==> src/rtl/temp_fmt_pkg.sv <==
// Shared types and helpers for the temperature BCD formatter: FSM states,
// widths and the double-dabble step used by the sequential converter.
package temp_fmt_pkg;

  localparam int BIN_W    = 8;
  localparam int BCD_W    = 12;
  localparam int DD_W     = BCD_W + BIN_W;
  localparam int DD_STEPS = 8;

  typedef enum logic [1:0] {
    ST_IDLE   = 2'd0,
    ST_CONV_C = 2'd1,
    ST_CONV_F = 2'd2,
    ST_COMMIT = 2'd3
  } state_e;

  // One double-dabble iteration: adjust every BCD nibble >= 5, then shift left.
  function automatic logic [DD_W-1:0] dd_step(input logic [DD_W-1:0] v);
    logic [DD_W-1:0] r;
    r = v;
    for (int i = 0; i < 3; i++) begin
      if (r[BIN_W + 4*i +: 4] >= 4'd5) begin
        r[BIN_W + 4*i +: 4] = r[BIN_W + 4*i +: 4] + 4'd3;
      end else begin
        r[BIN_W + 4*i +: 4] = r[BIN_W + 4*i +: 4];
      end
    end
    return {r[DD_W-2:0], 1'b0};
  endfunction

  function automatic logic [1:0] digit_count(input logic [BIN_W-1:0] v);
    if (v < 8'd10) begin
      return 2'd1;
    end else if (v < 8'd100) begin
      return 2'd2;
    end else begin
      return 2'd3;
    end
  endfunction

endpackage

==> src/rtl/bin8_to_bcd_seq.sv <==
// Sequential 8-bit binary to 3-digit BCD converter. A start pulse loads the
// operand and performs the first step; done is high once all steps are done.
module bin8_to_bcd_seq
  import temp_fmt_pkg::*;
(
  input  logic             clk,
  input  logic             rst,
  input  logic             start_i,
  input  logic [BIN_W-1:0] bin_i,
  output logic             done_o,
  output logic [BCD_W-1:0] bcd_o
);

  localparam logic [3:0] LAST_STEP = 4'(DD_STEPS);

  logic [DD_W-1:0] sh_q, sh_d;
  logic [3:0]      cnt_q, cnt_d;

  // Next shift-register contents and step count.
  always_comb begin
    sh_d  = sh_q;
    cnt_d = cnt_q;
    if (start_i) begin
      sh_d  = dd_step({{BCD_W{1'b0}}, bin_i});
      cnt_d = 4'd1;
    end else if ((cnt_q != 4'd0) && (cnt_q < LAST_STEP)) begin
      sh_d  = dd_step(sh_q);
      cnt_d = cnt_q + 4'd1;
    end else begin
      sh_d  = sh_q;
      cnt_d = cnt_q;
    end
  end

  // State registers with synchronous reset.
  always_ff @(posedge clk) begin
    if (rst) begin
      sh_q  <= {DD_W{1'b0}};
      cnt_q <= 4'd0;
    end else begin
      sh_q  <= sh_d;
      cnt_q <= cnt_d;
    end
  end

  assign done_o = (cnt_q == LAST_STEP);
  assign bcd_o  = sh_q[DD_W-1 -: BCD_W];

endmodule

==> src/rtl/temp_bcd_formatter.sv <==
// Debounces Celsius/Fahrenheit readings, converts accepted values to BCD with
// one shared double-dabble engine and publishes them atomically with a pulse.
module temp_bcd_formatter
  import temp_fmt_pkg::*;
#(
  parameter int unsigned SAMPLE_DIV = 250000,
  parameter int unsigned STABLE_CNT = 3
) (
  input  logic              clk,
  input  logic              rst,
  input  logic [BIN_W-1:0]  temp_c,
  input  logic [BIN_W-1:0]  temp_f,
  output logic [BCD_W-1:0]  c_bcd,
  output logic [BCD_W-1:0]  f_bcd,
  output logic [1:0]        c_digits,
  output logic [1:0]        f_digits,
  output logic              valid,
  output logic              update
);

  localparam int         PW     = (SAMPLE_DIV > 1) ? $clog2(SAMPLE_DIV) : 1;
  localparam logic [PW-1:0] P_LAST = PW'(SAMPLE_DIV - 1);
  localparam logic [3:0] S_TGT  = 4'(STABLE_CNT);

  logic [PW-1:0]        pcnt_q, pcnt_d;
  logic [2*BIN_W-1:0]   prev_q, prev_d, cand_q, cand_d, work_q, work_d;
  logic [2*BIN_W-1:0]   committed_q, committed_d, live_s;
  logic [3:0]           stab_q, stab_d;
  logic                 req_q, req_d, pending_q, pending_d;
  state_e               state_q, state_d;
  logic [BCD_W-1:0]     c_res_q, c_res_d, f_res_q, f_res_d;
  logic [BCD_W-1:0]     c_bcd_q, c_bcd_d, f_bcd_q, f_bcd_d;
  logic [1:0]           c_dig_q, c_dig_d, f_dig_q, f_dig_d;
  logic                 valid_q, valid_d, update_q, update_d;
  logic                 tick_s, reach_s, req_s, start_s, done_s;
  logic [BIN_W-1:0]     bin_s;
  logic [BCD_W-1:0]     bcd_s;

  assign live_s = {temp_c, temp_f};
  assign tick_s = (pcnt_q == P_LAST);

  bin8_to_bcd_seq u_dd (
    .clk     (clk),
    .rst     (rst),
    .start_i (start_s),
    .bin_i   (bin_s),
    .done_o  (done_s),
    .bcd_o   (bcd_s)
  );

  // Prescaler, debounce, request generation and conversion sequencing.
  always_comb begin
    pcnt_d      = pcnt_q;
    prev_d      = prev_q;
    stab_d      = stab_q;
    cand_d      = cand_q;
    pending_d   = pending_q;
    state_d     = state_q;
    work_d      = work_q;
    c_res_d     = c_res_q;
    f_res_d     = f_res_q;
    committed_d = committed_q;
    c_bcd_d     = c_bcd_q;
    f_bcd_d     = f_bcd_q;
    c_dig_d     = c_dig_q;
    f_dig_d     = f_dig_q;
    valid_d     = valid_q;
    update_d    = 1'b0;
    start_s     = 1'b0;
    bin_s       = work_q[BIN_W-1:0];

    if (tick_s) begin
      pcnt_d = {PW{1'b0}};
      prev_d = live_s;
      if (live_s == prev_q) begin
        stab_d = (stab_q == S_TGT) ? stab_q : stab_q + 4'd1;
      end else begin
        stab_d = 4'd1;
      end
    end else begin
      pcnt_d = pcnt_q + PW'(1);
    end

    reach_s = tick_s && (stab_d == S_TGT) && ((stab_q != S_TGT) || (S_TGT == 4'd1));
    req_s   = reach_s && ((live_s != committed_q) || !valid_q);
    req_d   = req_s;
    // Only accepted values reach cand, so a queued request never converts noise.
    if (req_s) begin
      cand_d = live_s;
    end else begin
      cand_d = cand_q;
    end

    if (req_q && (state_q != ST_IDLE)) begin
      pending_d = 1'b1;
    end else begin
      pending_d = pending_q;
    end

    case (state_q)
      ST_IDLE: begin
        if (req_q || pending_q) begin
          state_d   = ST_CONV_C;
          work_d    = cand_q;
          start_s   = 1'b1;
          bin_s     = cand_q[2*BIN_W-1:BIN_W];
          pending_d = 1'b0;
        end else begin
          state_d = ST_IDLE;
        end
      end
      ST_CONV_C: begin
        if (done_s) begin
          c_res_d = bcd_s;
          start_s = 1'b1;
          bin_s   = work_q[BIN_W-1:0];
          state_d = ST_CONV_F;
        end else begin
          state_d = ST_CONV_C;
        end
      end
      ST_CONV_F: begin
        if (done_s) begin
          f_res_d = bcd_s;
          state_d = ST_COMMIT;
        end else begin
          state_d = ST_CONV_F;
        end
      end
      ST_COMMIT: begin
        c_bcd_d     = c_res_q;
        f_bcd_d     = f_res_q;
        c_dig_d     = digit_count(work_q[2*BIN_W-1:BIN_W]);
        f_dig_d     = digit_count(work_q[BIN_W-1:0]);
        committed_d = work_q;
        valid_d     = 1'b1;
        update_d    = 1'b1;
        state_d     = ST_IDLE;
      end
      default: begin
        state_d = ST_IDLE;
      end
    endcase
  end

  // State and output registers; reset also discards any conversion in flight.
  always_ff @(posedge clk) begin
    if (rst) begin
      pcnt_q      <= {PW{1'b0}};
      prev_q      <= {2*BIN_W{1'b0}};
      stab_q      <= 4'd0;
      req_q       <= 1'b0;
      cand_q      <= {2*BIN_W{1'b0}};
      pending_q   <= 1'b0;
      state_q     <= ST_IDLE;
      work_q      <= {2*BIN_W{1'b0}};
      c_res_q     <= {BCD_W{1'b0}};
      f_res_q     <= {BCD_W{1'b0}};
      committed_q <= {2*BIN_W{1'b0}};
      c_bcd_q     <= {BCD_W{1'b0}};
      f_bcd_q     <= {BCD_W{1'b0}};
      c_dig_q     <= 2'd0;
      f_dig_q     <= 2'd0;
      valid_q     <= 1'b0;
      update_q    <= 1'b0;
    end else begin
      pcnt_q      <= pcnt_d;
      prev_q      <= prev_d;
      stab_q      <= stab_d;
      req_q       <= req_d;
      cand_q      <= cand_d;
      pending_q   <= pending_d;
      state_q     <= state_d;
      work_q      <= work_d;
      c_res_q     <= c_res_d;
      f_res_q     <= f_res_d;
      committed_q <= committed_d;
      c_bcd_q     <= c_bcd_d;
      f_bcd_q     <= f_bcd_d;
      c_dig_q     <= c_dig_d;
      f_dig_q     <= f_dig_d;
      valid_q     <= valid_d;
      update_q    <= update_d;
    end
  end

  assign c_bcd    = c_bcd_q;
  assign f_bcd    = f_bcd_q;
  assign c_digits = c_dig_q;
  assign f_digits = f_dig_q;
  assign valid    = valid_q;
  assign update   = update_q;

endmodule
==> config.mk <==
export PLATFORM = ihp-sg13g2
export DESIGN_NAME = temp_bcd_formatter
export DESIGN_NICKNAME = d
export VERILOG_FILES = /design/src/rtl/temp_fmt_pkg.sv /design/src/rtl/bin8_to_bcd_seq.sv /design/src/rtl/temp_bcd_formatter.sv
export SDC_FILE = /design/constraint.sdc
export NUM_CORES = 1
export LEC_CHECK = 0
export BUFFER_PORTS_ARGS = -buffer_cell sg13g2_buf_2
export CORE_MARGIN = 22
export CORE_UTILIZATION = 55
export CTS_CLUSTER_DIAMETER = 30
export CTS_CLUSTER_SIZE = 5
export DETAILED_ROUTE_END_ITERATION = 12
export GPL_TIMING_DRIVEN = 0
export PLACE_DENSITY = 0.76
export SLEW_MARGIN = 15
export SYNTH_ARGS = -nofsm -noshare
export SYNTH_HDL_FRONTEND = slang
export SYNTH_HIERARCHICAL = 1
export SYNTH_SLANG_ARGS = --single-unit
==> constraint.sdc <==
create_clock -name clk -period 1.7 [get_ports clk]
set_input_delay 0.34 -clock clk [delete_from_list [all_inputs] [get_ports clk]]
set_output_delay 0.34 -clock clk [all_outputs]
set_load 0.02 [all_outputs]
==> results of run 1 <==
## final cells by class
type / instances / area (sq um) / share of cell area, %
clock buffer: 49 / 1500 / 8.24
inverter: 16 / 87.1 / 0.477
tie: 167 / 1210 / 6.64
timing repair buffer: 97 / 822 / 4.50
sequential: 167 / 8180 / 44.8
buffer: 74 / 662 / 3.63
multi-input combinational: 623 / 5740 / 31.5
clock inverter: 7 / 38.1 / 0.209
## power groups by stage
stage               clock (mW)  sequential (mW)  combinational (mW)
CTS                       4.11             5.67               0.708
detailed placement           0             5.72               0.696
global route              4.26             5.69               0.807
floorplan                    0             5.68               0.527
finish                    4.08             5.67               0.732
global placement             0             5.71               0.664
## critical path: cells and delay by family (launching register included)
family	cells	cell delay [ns]
AO/OA/AOI/OAI	2	0.20
buffers and inverters	4	0.43
AND/OR/NAND/NOR	3	0.51
flip-flops	1	0.19
XOR/XNOR	1	0.13
## per-layer routing
layer | vias to the layer above | part of all wire, % | GRT usage [%]
Metal5 | - | 0 | 0
Metal4 | 0 | 2.4 | 0.239
Metal3 | 106 | 44 | 13.8
Metal2 | 2963 | 54 | 21.4
Metal1 | 3549 | - | -
## how the worst min path moves through the flow
stage	start	endpoint	slack [ns]	cells after the start
floorplan	work_q[8]	committed_q[8]	0.27	2
global route	temp_f[1]	prev_q[1]	0.17	3
CTS	temp_f[3]	prev_q[3]	0.17	3
global placement	work_q[0]	committed_q[0]	0.28	2
finish	temp_f[3]	prev_q[3]	0.18	3
detailed placement	work_q[0]	committed_q[0]	0.29	2
## sequential cells by signal, indices dropped and copies added (netlist names), 2 cells and up
register	cells
work_q	16
c_digits	2
c_res_q	12
state_q	2
c_bcd	12
stab_q	4
f_res_q	12
committed_q	16
u_dd/sh_q	19
f_bcd	12
cand_q	16
pcnt_q	18
f_digits	2
prev_q	16
u_dd/cnt_q	4
## cell usage in the layout, fill, tap and decap left out, types with 21 or more instances in the layout
master	n
xnor2_1	21
buf_2	58
inv_1	23
dfrbpq_1	165
xor2_1	32
nor2_1	45
nor3_1	25
tiehi	167
o21ai_1	35
buf_8	36
a21oi_1	138
nand3_1	28
nand2_1	214
buf_1	102
## logic make-up (layout without fill, tap and decap cells)
logic type      after synthesis  after routing
compound gates              181            181
xor+xnor                     53             53
buf+inv                      91            243
flops                       167            167
other cells                   2            167
simple gates                389            389
## through the flow
stage | std cells | hold slack [ns]
after floorplan | 1048 | 0.273
after global placement | 1095 | 0.279
after detailed placement | 1140 | 0.287
after CTS | 1198 | 0.172
after global routing | 1200 | 0.173
final | 1200 | 0.184
## what timing repair did
item,in CTS,in global routing
gates resized for setup,7,12
pin swaps,2,9
setup endpoints to repair,28,23
setup buffers,2,3
gates cloned,0,0
==> results_dict.tcl, run 1 <==
set metrics [dict create \
    outcome "complete, but fails checks" \
    violations "max-fanout violations" \
    gp_congestion 0.494 \
    dr_wl_metal4_um 657 \
    wl_per_cell_um 22.7 \
    worstMarginPinSlew_ns 0.259 \
    synth_common_cells "nand2_1 (215), dfrbpq_1 (167), a21oi_1 (138)" \
    yosys_most_used_dff "dfrbpq_1" \
    syn_area_sq_mm 0.0146 \
    cp-end-kind "flop" \
    layout_setup_ws_ns 0.113 \
    setup.worst_path.start "prev_q[1]" \
    fin_tns_setup_ns 0 \
    reg2reg_from "prev_q[1]" \
    worstPathRequired_ns 1.94 \
    num_io_pins 48 \
    ant_nets 0 \
    p_switching_mw 1.82 \
    num-fill-cells 1231 \
    grt_pass1_vias 6881 \
    synth_mux_area_share_pct 0 \
    htreeDepth 5 \
    synth-simple-area-share_pct 22.3 \
    cp_data_arrival_time_ns 1.83 \
    cts_buffers 49 \
    worstReg2RegEnd "cand_q[10]" \
    power_frac_clock_pct 38.9 \
    cp_slowest_cell "dfrbpq_1" \
    max_clock_freq_ghz 0.630 \
    seq_area_frac_synth_pct 55.9 \
    dp_hpwl_mm 20.9 \
    power.density_mw_per_mm2 575 \
    rows 42 \
    path_clk_slew_ns 0.03 \
    coreArea_sq_mm 0.0258 \
    die-height_um 207 \
    path_class "reg2reg" \
    synth_top_area_share_pct 55.9 \
    start_kind "flop" \
    nWellTaps 0 \
    vias_per_cell 5.52 \
    setup_viol 0 \
    dieArea_sq_mm 0.0429 \
    p_seq_share_pct 54.1 \
    reg2regPathDepth 10 \
    rrSetupSlack_ns 0.11 \
    ys_types 30 \
    drt-initial-drc-count 317 \
    synth-seq-cells 167 \
    worstPathMaxFanout 8 \
    die_w_um 207 \
    tritoncts "built" \
    wirelength_metal2_mm 14.6 \
    syn_avg_cell_area_sq_um 16.6 \
    wl_metal3_mm 12.0 \
    clock-sinks 167 \
    place_area_sq_mm 0.0166 \
    drc 0 \
    vias 6618 \
    drv_fanout 1 \
    synth_xor_area_share_pct 5.26 \
    p_total_mw 10.5 \
    cts_hold_buf 0 \
    min_period_over_period_pct 93.3 \
    fin_area_sq_mm 0.0183 \
    n_antenna_cell 0 \
    switching_share_pct 17.3 \
    initial_core_util_pct 56.7 \
    dp_slack_ns -0.406 \
    nNetsFinal 1213 \
    antenna_found_initial 0 \
    synthTopCellsByArea "dfrbpq_1 (56%), nand2_1 (11%), a21oi_1 (8.6%)" \
    synthCells 883 \
    critPathCapture "cand_q[10]" \
    clock_latency_ns 0.37 \
    area_growth_pct 24.7 \
    grt_usage_pct 8.64 \
    crit_chain "xor2_1, nor4_2, nand4_1, buf_2, or4_1, buf_4, buf_2, buf_4, o21ai_1, a21oi_1" \
    drive_gt1_share_pct 11.4 \
    p_leak_nw 571 \
    synth-compound-area-share_pct 11.3 \
    finalHoldViolCount 0 \
    final_util_pct 70.6 \
    grt_max_degree 17 \
    slew_headroom_pct 89.7 \
    grt_pass1_wl_mm 43.2 \
    maxCapViolCount 0 \
    intPower_mw 8.67 \
    synthMostInstantiatedCell "nand2_1" \
    hold_class "in2reg" \
    finalWirelength_mm 27.2 \
    grt_overflow 0 \
    synth_comb_area_leader "simple AND/OR/NAND/NOR gates" \
    clockBufferDepth 3 \
    dr.pass1.iters 4 \
    io_buffer_count 47 \
    ys_warn_count 4 \
    p_comb_share_pct 7.0 \
    skew_ns 0.00900 \
    cts_root_buf "buf_8" \
    slew_violations 0 \
    yosysTopAreaCell "dfrbpq_1" \
    ir_worst_vdd_uv 12900 \
    fin_crit_ns 1.59 \
    cpPeakStageDelay_ns 0.19 \
]
Note: power is estimated with default switching activity, not from simulation.
==> run 2: changes to the inputs <==
Settings changed: CORE_UTILIZATION 55 to 54, PLACE_DENSITY 0.76 to 0.78.
Clock period 1.7 ns to 1.4 ns, I/O delays scaled along.
==> run 2 against run 1 <==
  * The run ends with max-fanout violations, negative setup slack unresolved
  * Clock power grew 22%
  * Wire length rose by 8.6%
  * Non-clock buffer count up 36
  * Sequential share of layout area shrank 1.4 points
  * Critical path depth grew 1
  * Maximum frequency increased by 2.0%
  * Count of clock-buffer cells in the layout did not move
  * Critical path type unchanged
  * Largest cell class unchanged
  * Highest routed layer unchanged
==> results_dict.tcl, run 2 (same netlist as run 1, synthesis figures left out) <==
set metrics [dict create \
    setup_viol 17 \
    grt_use_metal4_pct 0.341 \
    hold_depth 3 \
    hold_class "in2reg" \
    p_comb_share_pct 7.1 \
    drt-initial-drc-count 444 \
    cp-end-kind "flop" \
    worstPathRequired_ns 1.64 \
    io_buffer_count 47 \
    coreArea_sq_mm 0.0267 \
    max_clock_freq_ghz 0.643 \
    cp_slowest_cell "or4_1" \
    start_kind "flop" \
    p_seq_share_pct 54.0 \
    p_switching_mw 2.26 \
    switching_share_pct 17.7 \
    final_util_pct 70.8 \
    maxCapViolCount 0 \
    layout_setup_ws_ns -0.156 \
    grt_pass1_vias 7104 \
    grt-busiest-layer "Metal2" \
    finalWirelength_mm 29.6 \
    drv_fanout 1 \
    grt_overflow 0 \
    dr.pass1.iters 5 \
    area_growth_pct 29.0 \
    final_common_cell "nand2_1" \
    gp_congestion 0.472 \
    finalHoldViolCount 0 \
    slew_headroom_pct 89.0 \
    violations "max-fanout violations, negative setup slack" \
    ir_worst_vdd_uv 14300 \
    largest-register "u_dd/sh_q" \
    worstMarginPinSlew_ns 0.275 \
    power.density_mw_per_mm2 677 \
    rsz0062_at_grt "true" \
    cts_hold_buf 0 \
    slew_violations 0 \
    n_antenna_cell 0 \
    path_class "reg2reg" \
    ant_nets 0 \
    min_period_over_period_pct 111 \
    cpMostUsedCell "buf_16" \
    skew_ns 0.0132 \
    tritoncts "built" \
    wl_per_cell_um 23.9 \
    grt_usage_pct 9.22 \
    dp_hpwl_mm 21.1 \
    dieArea_sq_mm 0.0435 \
    fin_hold_ws_ns 0.116 \
    vias 6974 \
    reg2regPathDepth 11 \
    clock-sinks 167 \
    cpPeakStageDelay_ns 0.22 \
    grt_max_degree 17 \
    outcome "complete, but fails checks" \
    grt_pass1_wl_mm 46.4 \
    initial_core_util_pct 54.9 \
    p_leak_nw 607 \
    cts_buffers 49 \
    antenna_found_initial 0 \
    metal3_usage_pct 13.8 \
    intPower_mw 10.5 \
    cts_root_buf "buf_8" \
    nNetsFinal 1249 \
    rows 43 \
    worstPathMaxFanout 8 \
    clock_latency_ns 0.38 \
    power_frac_clock_pct 39.0 \
    clockBufferDepth 3 \
    die-height_um 209 \
    crit_chain "nand3_1, nor4_2, buf_1, nand4_1, buf_4, or4_1, buf_8, buf_16, buf_16, o21ai_1, a21oi_1" \
    drc 0 \
    drive_gt1_share_pct 14.6 \
    htreeDepth 5 \
    die_w_um 209 \
    grt.metal2_usage_pct 23.9 \
    num_io_pins 48 \
    vias_per_cell 5.64 \
    final_cell_mix "nand2_1 (214), tiehi (167), dfrbpq_1 (158)" \
    path_clk_slew_ns 0.03 \
    nWellTaps 0 \
    cp_data_arrival_time_ns 1.80 \
    largest_reg_flops 19 \
    fin_crit_ns 1.56 \
    reg.largest.list "u_dd/sh_q (19), pcnt_q (18)" \
]
[run 2: cell type report]
class / count / area (sq um)
flip-flops and latches: 167 / 8200
fillers: 1225 / 7800
multi-input cells: 623 / 5800
clock buffers: 49 / 1500
repair buffers: 140 / 1330
tie cells: 167 / 1210
plain buffers: 67 / 711
inverters: 16 / 87.1
clock inverters: 7 / 38.1
[run 2: power by group through the flow]
stage	clock (mW)	sequential, mW	combinational, mW
global route	5.22	6.91	0.998
CTS	5.01	6.88	0.881
finish	4.98	6.90	0.902
floorplan	0	6.89	0.640
detailed placement	0	6.94	0.853
global placement	0	6.93	0.796
[run 2: timing repair]
item / CTS / global route
endpoints found under the setup margin: 62 / 74
pin swaps: 25 / 19
setup buffers: 40 / 16
gates resized for setup: 41 / 45
[run 2: path summary, 6_finish.rpt]
path,start,to,slack [ns]
setup / recovery,pcnt_q[16],cand_q[12],-0.16
hold / removal,temp_f[0],prev_q[0],0.12
setup reg to reg,pcnt_q[16],cand_q[12],-0.16
hold reg to reg,pcnt_q[0],pcnt_q[0],0.28
[run 2: per-layer routing]
| layer | up-vias | wire (um) |
|---|---|---|
| Metal4 | 0 | 917 |
| Metal1 | 3627 | - |
| Metal2 | 3182 | 16200 |
| Metal3 | 165 | 12500 |
| Metal5 | - | 0 |
[run 2: stage by stage]
step / std cells / TNS, ns / area [sq um] / total power, mW / setup slack, ns
final: 1236 / -2.19 / 18900 / 12.8 / -0.156
after global routing: 1236 / -4.54 / 18900 / 13.1 / -0.260
after CTS: 1227 / -1.69 / 18600 / 12.8 / -0.123
after detailed placement: 1140 / -19.07 / 16600 / 7.79 / -0.656
after global placement: 1095 / -12.17 / 16300 / 7.72 / -0.484
after floorplan: 1048 / -0.441 / 15800 / 7.53 / -0.0441
[run 2: critical path, delay by kind of cell (launching register included)]
| family | cells | cell delay, ns |
|---|---|---|
| and+or+nand+nor | 4 | 0.59 |
| AOI/OAI and AO/OA | 2 | 0.19 |
| DFF | 1 | 0.19 |
| buffers and inverters | 5 | 0.45 |
==> run 3: changes to the inputs <==
Settings changed: CORE_MARGIN 22 to 35, CORE_UTILIZATION 54 to 55, PLACE_DENSITY 0.78 to 0.76.
Clock period 1.4 ns to 1.46 ns, I/O delays scaled along.
==> run 3 against run 2 <==
  * Critical endpoint is now cand_q[1]
  * Die area increased by 25%
  * Non-clock buffer count increased by 3
  * Cell count increased by 0.24%
  * Largest power group unchanged
  * Combinational power decreased by 2.9%
  * Core utilization increased by 2.3 points
  * Critical path type unchanged
  * The flow still finishes with violations (max-fanout violations, negative setup slack)
  * Cell area unchanged
==> results_dict.tcl, run 3 (same netlist as run 1, synthesis figures left out) <==
set metrics [dict create \
    reg2reg_from "prev_q[0]" \
    max_clock_freq_ghz 0.645 \
    p_seq_share_pct 53.9 \
    final_common_cell "nand2_1" \
    drc 0 \
    num_io_pins 48 \
    p_switching_mw 2.17 \
    ant_nets 0 \
    worstPathRequired_ns 1.72 \
    power_frac_clock_pct 39.0 \
    rsz0062_at_grt "true" \
    grt_overflow 0 \
    tritoncts "built" \
    cp_slowest_cell "dfrbpq_2" \
    nWellTaps 0 \
    rows 42 \
    vias 6944 \
    cp-end-kind "flop" \
    dieArea_sq_mm 0.0544 \
    htreeDepth 5 \
    area_growth_pct 29.0 \
    grt_pass1_vias 7014 \
    gp_congestion 0.484 \
    ir_worst_vdd_uv 19400 \
    vias_per_cell 5.60 \
    critPathCapture "cand_q[1]" \
    layout_setup_ws_ns -0.0914 \
    final_cell_mix "nand2_1 (213), tiehi (167), dfrbpq_1 (159)" \
    cpMostUsedCell "buf_8" \
    wl_metal3_mm 12.4 \
    drive_gt1_share_pct 14.4 \
    die_w_um 233 \
    worstReg2RegEnd "cand_q[1]" \
    final_util_pct 73.1 \
    clock-sinks 167 \
    dp_hpwl_mm 22.0 \
    finalHoldViolCount 0 \
    setup_viol 17 \
    p_comb_share_pct 7.1 \
    p_leak_nw 554 \
    clockBufferDepth 3 \
    clock_latency_ns 0.39 \
    grt_usage_pct 7.16 \
    n_antenna_cell 0 \
    wirelength_metal2_mm 16.1 \
    initial_core_util_pct 56.7 \
    path_class "reg2reg" \
    min_period_over_period_pct 106 \
    switching_share_pct 17.7 \
    topRoutingLayerUsed "Metal5" \
    power.density_mw_per_mm2 650 \
    die-height_um 233 \
    drt-initial-drc-count 353 \
    skew_ns 0.0268 \
    io_buffer_count 47 \
    drv_fanout 1 \
    nNetsFinal 1252 \
    grt_max_degree 17 \
    fin_tns_setup_ns -1.15 \
    wl_per_cell_um 24.1 \
    cts_buffers 49 \
    path_clk_slew_ns 0.03 \
    largest-register "u_dd/sh_q" \
    grt_pass1_wl_mm 46.5 \
    num-fill-cells 1131 \
    cp_data_arrival_time_ns 1.81 \
    coreArea_sq_mm 0.0258 \
    worstMarginPinSlew_ns 0.288 \
    intPower_mw 10.1 \
    violations "max-fanout violations, negative setup slack" \
    hold_class "in2reg" \
    reg2regPathDepth 11 \
    slew_violations 0 \
    finalWirelength_mm 29.8 \
    rrSetupSlack_ns -0.09 \
    cpPeakStageDelay_ns 0.19 \
    dr.pass1.iters 4 \
    setup.worst_path.start "prev_q[0]" \
    cts_root_buf "buf_8" \
    dr_wl_metal4_mm 1.29 \
    crit_chain "xor2_1, nor4_2, nand4_1, buf_2, buf_1, or4_1, buf_8, buf_8, buf_8, o21ai_1, a21oi_1" \
    cts_hold_buf 0 \
    largest_reg_flops 19 \
    reg.largest.list "u_dd/sh_q (19), pcnt_q (18)" \
    slew_headroom_pct 88.5 \
    fin_crit_ns 1.55 \
    worstPathMaxFanout 4 \
    outcome "complete, but fails checks" \
    maxCapViolCount 0 \
    start_kind "flop" \
    antenna_found_initial 0 \
]
[run 3: stage by stage]
step / power (mW) / hold slack, ns / cells / worst slack (ns) / instance area, sq um
3_5_place_dp: 7.48 / 0.284 / 1140 / -0.596 / 16600
6_report: 12.3 / 0.114 / 1239 / -0.0914 / 18900
5_1_grt: 12.6 / 0.0665 / 1239 / -0.245 / 18900
2_1_floorplan: 7.22 / 0.273 / 1048 / -0.00372 / 15800
3_3_place_gp: 7.42 / 0.281 / 1095 / -0.452 / 16300
4_1_cts: 12.2 / 0.107 / 1230 / -0.0610 / 18600
[run 3: worst min path at each step]
stage	start	endpoint	slack [ns]	cells past startpoint
floorplan	work_q[8]	committed_q[8]	0.27	2
global placement	work_q[0]	committed_q[0]	0.28	2
detailed placement	c_res_q[8]	c_bcd[8]	0.28	2
CTS	temp_f[0]	prev_q[0]	0.11	3
global route	temp_f[3]	prev_q[3]	0.07	3
finish	temp_f[0]	prev_q[0]	0.11	3
[run 3: power by group through the flow]
| stage | combinational, mW | sequential (mW) | clock, mW |
|---|---|---|---|
| after CTS | 0.850 | 6.60 | 4.80 |
| after global routing | 0.974 | 6.63 | 5.01 |
| after detailed placement | 0.830 | 6.65 | 0 |
| after floorplan | 0.614 | 6.61 | 0 |
| final | 0.876 | 6.61 | 4.78 |
| after global placement | 0.774 | 6.64 | 0 |
[run 3: critical path, delay by kind of cell, from the launching register on]
kind | cells | cell delay (ns)
simple gates | 3 | 0.51
xor+xnor | 1 | 0.13
compound gates | 2 | 0.15
flops | 1 | 0.19
buf+inv | 5 | 0.45
[run 3: cell type report]
cell class	count	area [sq um]	area share [%]
sequential	167	8200	43.4
multi-input combinational	623	5810	30.8
clock buffer	49	1500	7.96
timing repair buffer	140	1340	7.09
tie	167	1210	6.42
buffer	70	697	3.69
inverter	16	87.1	0.461
clock inverter	7	38.1	0.202
[run 3: layer usage]
metal   track usage (%)  up-vias
Metal2             18.2     3126
Metal1                -     3632
Metal4            0.259        2
Metal5                0        -
Metal3             11.0      184
[run 3: what timing repair did]
| action | in CTS | in global routing |
|---|---|---|
| setup endpoints to repair | 48 | 68 |
| setup buffers | 41 | 15 |
| resized for setup | 35 | 48 |
| pin swaps | 28 | 24 |
